### config.mk
export PLATFORM = ihp-sg13g2
export DESIGN_NAME = parity_check_rx
export DESIGN_NICKNAME = d
export VERILOG_FILES = /design/src/rtl/parity_pkg.sv /design/src/rtl/parity_rx_fifo2.sv /design/src/rtl/parity_check_rx.sv
export SDC_FILE = /design/constraint.sdc
export NUM_CORES = 1
export LEC_CHECK = 0
export ABC_AREA = 1
export BUFFER_PORTS_ARGS = -buffer_cell sg13g2_buf_4
export CAP_MARGIN = 40
export CORE_MARGIN = 25
export CORE_UTILIZATION = 55
export DETAILED_ROUTE_END_ITERATION = 6
export GPL_ROUTABILITY_DRIVEN = 0
export GPL_TIMING_DRIVEN = 1
export PLACE_DENSITY = 0.82
export SETUP_SLACK_MARGIN = 0.15
export SYNTH_ARGS = -nofsm -noshare
export SYNTH_HDL_FRONTEND = slang
export SYNTH_HIERARCHICAL = 1
export SYNTH_SLANG_ARGS = --single-unit
### constraint.sdc
create_clock -name clock -period 1 [get_ports clock]
set_input_delay 0.1 -clock clock [delete_from_list [all_inputs] [get_ports clock]]
set_output_delay 0.1 -clock clock [all_outputs]
set_load 0.02 [all_outputs]
### src/rtl/parity_pkg.sv
// Shared types and helpers for the odd-parity receive path.
// Holds word widths, the parity predicate and the FIFO occupancy states.
package parity_pkg;

    localparam int WORD_W = 16;
    localparam int DATA_W = 15;

    typedef enum logic [1:0] {
        EMPTY = 2'd0,
        ONE   = 2'd1,
        FULL  = 2'd2
    } occ_e;

    // A protected word is good when all 16 bits XOR to 1.
    function automatic logic odd_parity_ok(input logic [WORD_W-1:0] word);
        return ^word;
    endfunction

endpackage

### src/rtl/parity_rx_fifo2.sv
// Two-entry valid/ready FIFO with an explicit EMPTY/ONE/FULL occupancy FSM.
// Ports: wr_valid_i/wr_ready_o/wr_data_i in, rd_valid_o/rd_ready_i/rd_data_o out.
module parity_rx_fifo2
    import parity_pkg::*;
(
    input  logic              clock,
    input  logic              reset_n,
    input  logic              wr_valid_i,
    output logic              wr_ready_o,
    input  logic [WORD_W-1:0] wr_data_i,
    output logic              rd_valid_o,
    input  logic              rd_ready_i,
    output logic [WORD_W-1:0] rd_data_o
);

    occ_e              state_q, state_d;
    logic [WORD_W-1:0] head_q, head_d;
    logic [WORD_W-1:0] tail_q, tail_d;
    logic              push;
    logic              pop;

    // Ready depends only on registered occupancy: no ready path through.
    assign wr_ready_o = (state_q != FULL);
    assign rd_valid_o = (state_q != EMPTY);
    assign rd_data_o  = rd_valid_o ? head_q : '0;

    assign push = wr_valid_i && wr_ready_o;
    assign pop  = rd_valid_o && rd_ready_i;

    always_comb begin
        state_d = state_q;
        head_d  = head_q;
        tail_d  = tail_q;
        unique case (state_q)
            EMPTY: begin
                if (push) begin
                    head_d  = wr_data_i;
                    state_d = ONE;
                end
            end
            ONE: begin
                if (push && pop) begin
                    head_d = wr_data_i;
                end else if (push) begin
                    tail_d  = wr_data_i;
                    state_d = FULL;
                end else if (pop) begin
                    state_d = EMPTY;
                end
            end
            FULL: begin
                if (pop) begin
                    head_d  = tail_q;
                    state_d = ONE;
                end
            end
            default: state_d = EMPTY;
        endcase
    end

    always_ff @(posedge clock) begin
        if (!reset_n) begin
            state_q <= EMPTY;
            head_q  <= '0;
            tail_q  <= '0;
        end else begin
            state_q <= state_d;
            head_q  <= head_d;
            tail_q  <= tail_d;
        end
    end

endmodule

### src/rtl/parity_check_rx.sv
// Odd-parity word checker: strips bit 0, queues payload, keeps error stats.
// Ports: in_* / out_* valid-ready streams, err_sticky/err_clr/err_count; macro PARITY_ERR_CNT_EN.
module parity_check_rx
    import parity_pkg::*;
#(
    parameter int DROP_BAD  = 0,
    parameter int ERR_CNT_W = 8
) (
    input  logic                 clock,
    input  logic                 reset_n,
    input  logic                 in_valid,
    output logic                 in_ready,
    input  logic [WORD_W-1:0]    in_word,
    output logic                 out_valid,
    input  logic                 out_ready,
    output logic [DATA_W-1:0]    out_data,
    output logic                 out_perr,
    output logic                 err_sticky,
    input  logic                 err_clr,
    output logic [ERR_CNT_W-1:0] err_count
);

    logic              bad;
    logic              accept;
    logic              wr_valid;
    logic [WORD_W-1:0] rd_data;
    logic              sticky_q, sticky_d;

    assign bad    = !odd_parity_ok(in_word);
    assign accept = in_valid && in_ready;

    // Dropped words still handshake; they just never reach the FIFO.
    assign wr_valid = in_valid && !((DROP_BAD != 0) && bad);

    parity_rx_fifo2 u_fifo (
        .clock      (clock),
        .reset_n    (reset_n),
        .wr_valid_i (wr_valid),
        .wr_ready_o (in_ready),
        .wr_data_i  ({bad, in_word[WORD_W-1:1]}),
        .rd_valid_o (out_valid),
        .rd_ready_i (out_ready),
        .rd_data_o  (rd_data)
    );

    assign out_perr = rd_data[WORD_W-1];
    assign out_data = rd_data[DATA_W-1:0];

    // Clear has priority over a same-cycle bad accept.
    always_comb begin
        sticky_d = sticky_q;
        if (err_clr) begin
            sticky_d = 1'b0;
        end else if (accept && bad) begin
            sticky_d = 1'b1;
        end
    end

    always_ff @(posedge clock) begin
        if (!reset_n) begin
            sticky_q <= 1'b0;
        end else begin
            sticky_q <= sticky_d;
        end
    end

    assign err_sticky = sticky_q;

`ifdef PARITY_ERR_CNT_EN
    logic [ERR_CNT_W-1:0] cnt_q, cnt_d;

    always_comb begin
        cnt_d = cnt_q;
        if (err_clr) begin
            cnt_d = '0;
        end else if (accept && bad && (cnt_q != '1)) begin
            cnt_d = cnt_q + ERR_CNT_W'(1);
        end
    end

    always_ff @(posedge clock) begin
        if (!reset_n) begin
            cnt_q <= '0;
        end else begin
            cnt_q <= cnt_d;
        end
    end

    assign err_count = cnt_q;
`else
    assign err_count = '0;
`endif

endmodule

==> flow_summary.toml <==
[status]
status = "complete, but fails checks"
violations = "negative setup slack"

[final_layout]
fin_util_pct = 87.7
area_delta_synth_final_pct = 53.9
multi_input_area_um2 = 2130
fillers = 207
regArea_um2 = 1720
final_nets = 467
drive_gt1_share_pct = 36.1
final_area_um2 = 6160
stdcell_count = 449
antenna_cells = 0

[flow_run]
drv_cap = 0

[setup_path]
crit_path_start_kind = "flop"
endpoint = "u_fifo/head_q[12]$_SDFFE_PN0P_"
cp.arrival_ps = 1150
r2r_cells = 9
crit_fanout = 8
end_kind = "flop"
r2r_end = "u_fifo/head_q[12]$_SDFFE_PN0P_"
r2r-start = "u_fifo/state_q[1]$_SDFFE_PN0P_"
cp.required_ps = 1100
crit_type = "reg -> reg"
crit_start = "u_fifo/state_q[1]$_SDFFE_PN0P_"
r2r_slack_ps = -60

[global_routing]
grt.busiest_layer = "Metal2"
metal3_usage_pct = 10.1
overflow = 0
grt_use_total_pct = 7.25
grt_max_degree = 9
antenna_found_initial = 0
grt_util_metal2_pct = 20.0
grtUsagemetal4_pct = 0.0514
grt_first_pass_wirelength_um = 14500
grt_pass1_vias = 2240

[timing]
fin_crit_ps = 1060
tightest_slew_ps = 245
timing.final.ws_setup_ps = -57.2
rsz0062_at_grt = "yes"
relSlewSlack_pct = 90.2
drv_fanout = 0
setup_viol = 17
slew_violations = 0
fmax_mhz = 946
timing.final.crit_share_pct = 106
fin_skew_ps = 12.2
final_hold_viol_count = 0

[cts]
cts_tree = "done"
clock_latency_ps = 230
cts_num_sinks = 35
cts_buffer_depth = 2
cts_root_buffer = "buf_4"
hold_buffers = 0
htree_levels = 3
cts_made_buffers = 9
clk_pin_slew_ps = 50

[logic_synthesis]
ys_top_cells_by_area = "dfrbpq_1, nand2_1, nor2_1"
ys_seq_elements = 35
avgSynthCellArea_um2 = 12.8
yosysMostFrequentCell = "nand2_1"
ys_types = 20
synth_top_area_cell = "dfrbpq_1"
yosys_most_used_dff = "dfrbpq_1"
yosysSeqAreaShare_pct = 42.8
synth_top_area_share_pct = 42.8
synthTopCellsByCount = "nand2_1, nor2_1, inv_1, dfrbpq_1, nor2b_1"
syn_inst = 314
yosysWarningCount = 4
syn-cell-area_um2 = 4000

[floorplan]
die_w_um = 135
dieArea_um2 = 18300
initial_core_util_pct = 57.0
num_rows = 22
taps = 0
ios = 48
die_y_um = 135
coreArea_um2 = 7030

[placed_design]
placed_area_um2 = 5030
dpl.hpwl_um = 6140
portBuffers = 39
placed_cells = 413

[route]
drc = 0
wl_um = 10600
first_pass_iters = 4
vias = 2436
wl_per_cell_um = 23.6
ant_nets = 0
first_iter_violations = 234
viasPerCell = 5.43

[min_path]
hp-class = "in -> reg"

[power]
p_leak_nw = 123
p_per_area_nw_per_um2 = 591
peakVddDrop_mv = 5.41
## report_power, final
| part | internal, W | total, W | switching [W] |
|---|---|---|---|
| Combinational | 0.000431 | 0.000889 | 0.000458 |
| Clock | 0.000345 | 0.000721 | 0.000376 |
| Sequential | 0.00201 | 0.00203 | 0.0000234 |
## area by class of cell
class,count,area share [%]
multi-input combinational,215,34.5
sequential,35,27.9
timing repair buffer,101,26.2
tie,43,5.06
inverter,41,3.77
clock buffer,9,2.12
clock inverter,5,0.442
## kinds of logic (layout without fill, tap and decap cells)
| kind of cell | count (synthesis) | count (layout) | synth area share, % |
|---|---|---|---|
| AO/OA/AOI/OAI | 37 | 37 | 8.52 |
| buffers and inverters | 61 | 156 | 10.0 |
| XOR/XNOR | 20 | 20 | 7.25 |
| other | 3 | 43 | 0.544 |
| AND/OR/NAND/NOR | 158 | 158 | 30.9 |
| flip-flops | 35 | 35 | 42.8 |
## critical path: stages, from the launching register on
cell      delay, ps
dfrbpq_2        240
nor2_2          110
buf_2           120
inv_4            30
nand2_2          30
nand2_2          90
buf_8           120
nand2_2          40
nand2_2          40
nor2b_1         110
## timing repair
item	CTS	global route
cloned	0	0
endpoints found under the setup margin	50	51
gates resized for setup	88	45
setup buffers	15	7
pin swaps	10	16
## metrics by stage
step / setup WS (ps) / total power [W] / hold WS [ps] / TNS (ps)
finish: -57.2 / 0.00364 / 55.6 / -319
CTS: 50.8 / 0.00351 / 42.7 / 0
global route: -127 / 0.00378 / 38.7 / -1830
detailed placement: -150 / 0.00266 / 282 / -371
floorplan: 56.6 / 0.00246 / 193 / 0
global placement: -124 / 0.00265 / 278 / -265
## placed cells by master, fill, tap and decap left out, types with 26 or more instances in the layout
cell      count
nand2_2      51
buf_1        33
buf_8        32
inv_1        43
dfrbpq_1     33
nor2_1       30
nor2_2       26
tiehi        35
nor2b_1      31
buf_4        30
## state kept, by name, summed over array words and instances, names as in the netlist
| register | flops |
|---|---|
| err_sticky | 1 |
| u_fifo/head_q | 16 |
| u_fifo/state_q | 2 |
| u_fifo/tail_q | 16 |
## metal layers
metal | vias up | wire [µm]
Metal5 | - | 3
Metal1 | 1183 | -
Metal3 | 145 | 3920
Metal2 | 1106 | 5580
Metal4 | 2 | 1080
## worst min path at each step
stage / start / end / cells past startpoint
after floorplan: reset_n / err_sticky$_SDFFE_PP0P_ / 2
after global placement: u_fifo/tail_q[15]$_SDFFE_PN0P_ / u_fifo/tail_q[15]$_SDFFE_PN0P_ / 2
after detailed placement: u_fifo/tail_q[9]$_SDFFE_PN0P_ / u_fifo/tail_q[9]$_SDFFE_PN0P_ / 2
after CTS: reset_n / u_fifo/tail_q[0]$_SDFFE_PN0P_ / 3
after global routing: reset_n / err_sticky$_SDFFE_PP0P_ / 3
final: reset_n / err_sticky$_SDFFE_PP0P_ / 3
Power figures use the tool's default switching activity.
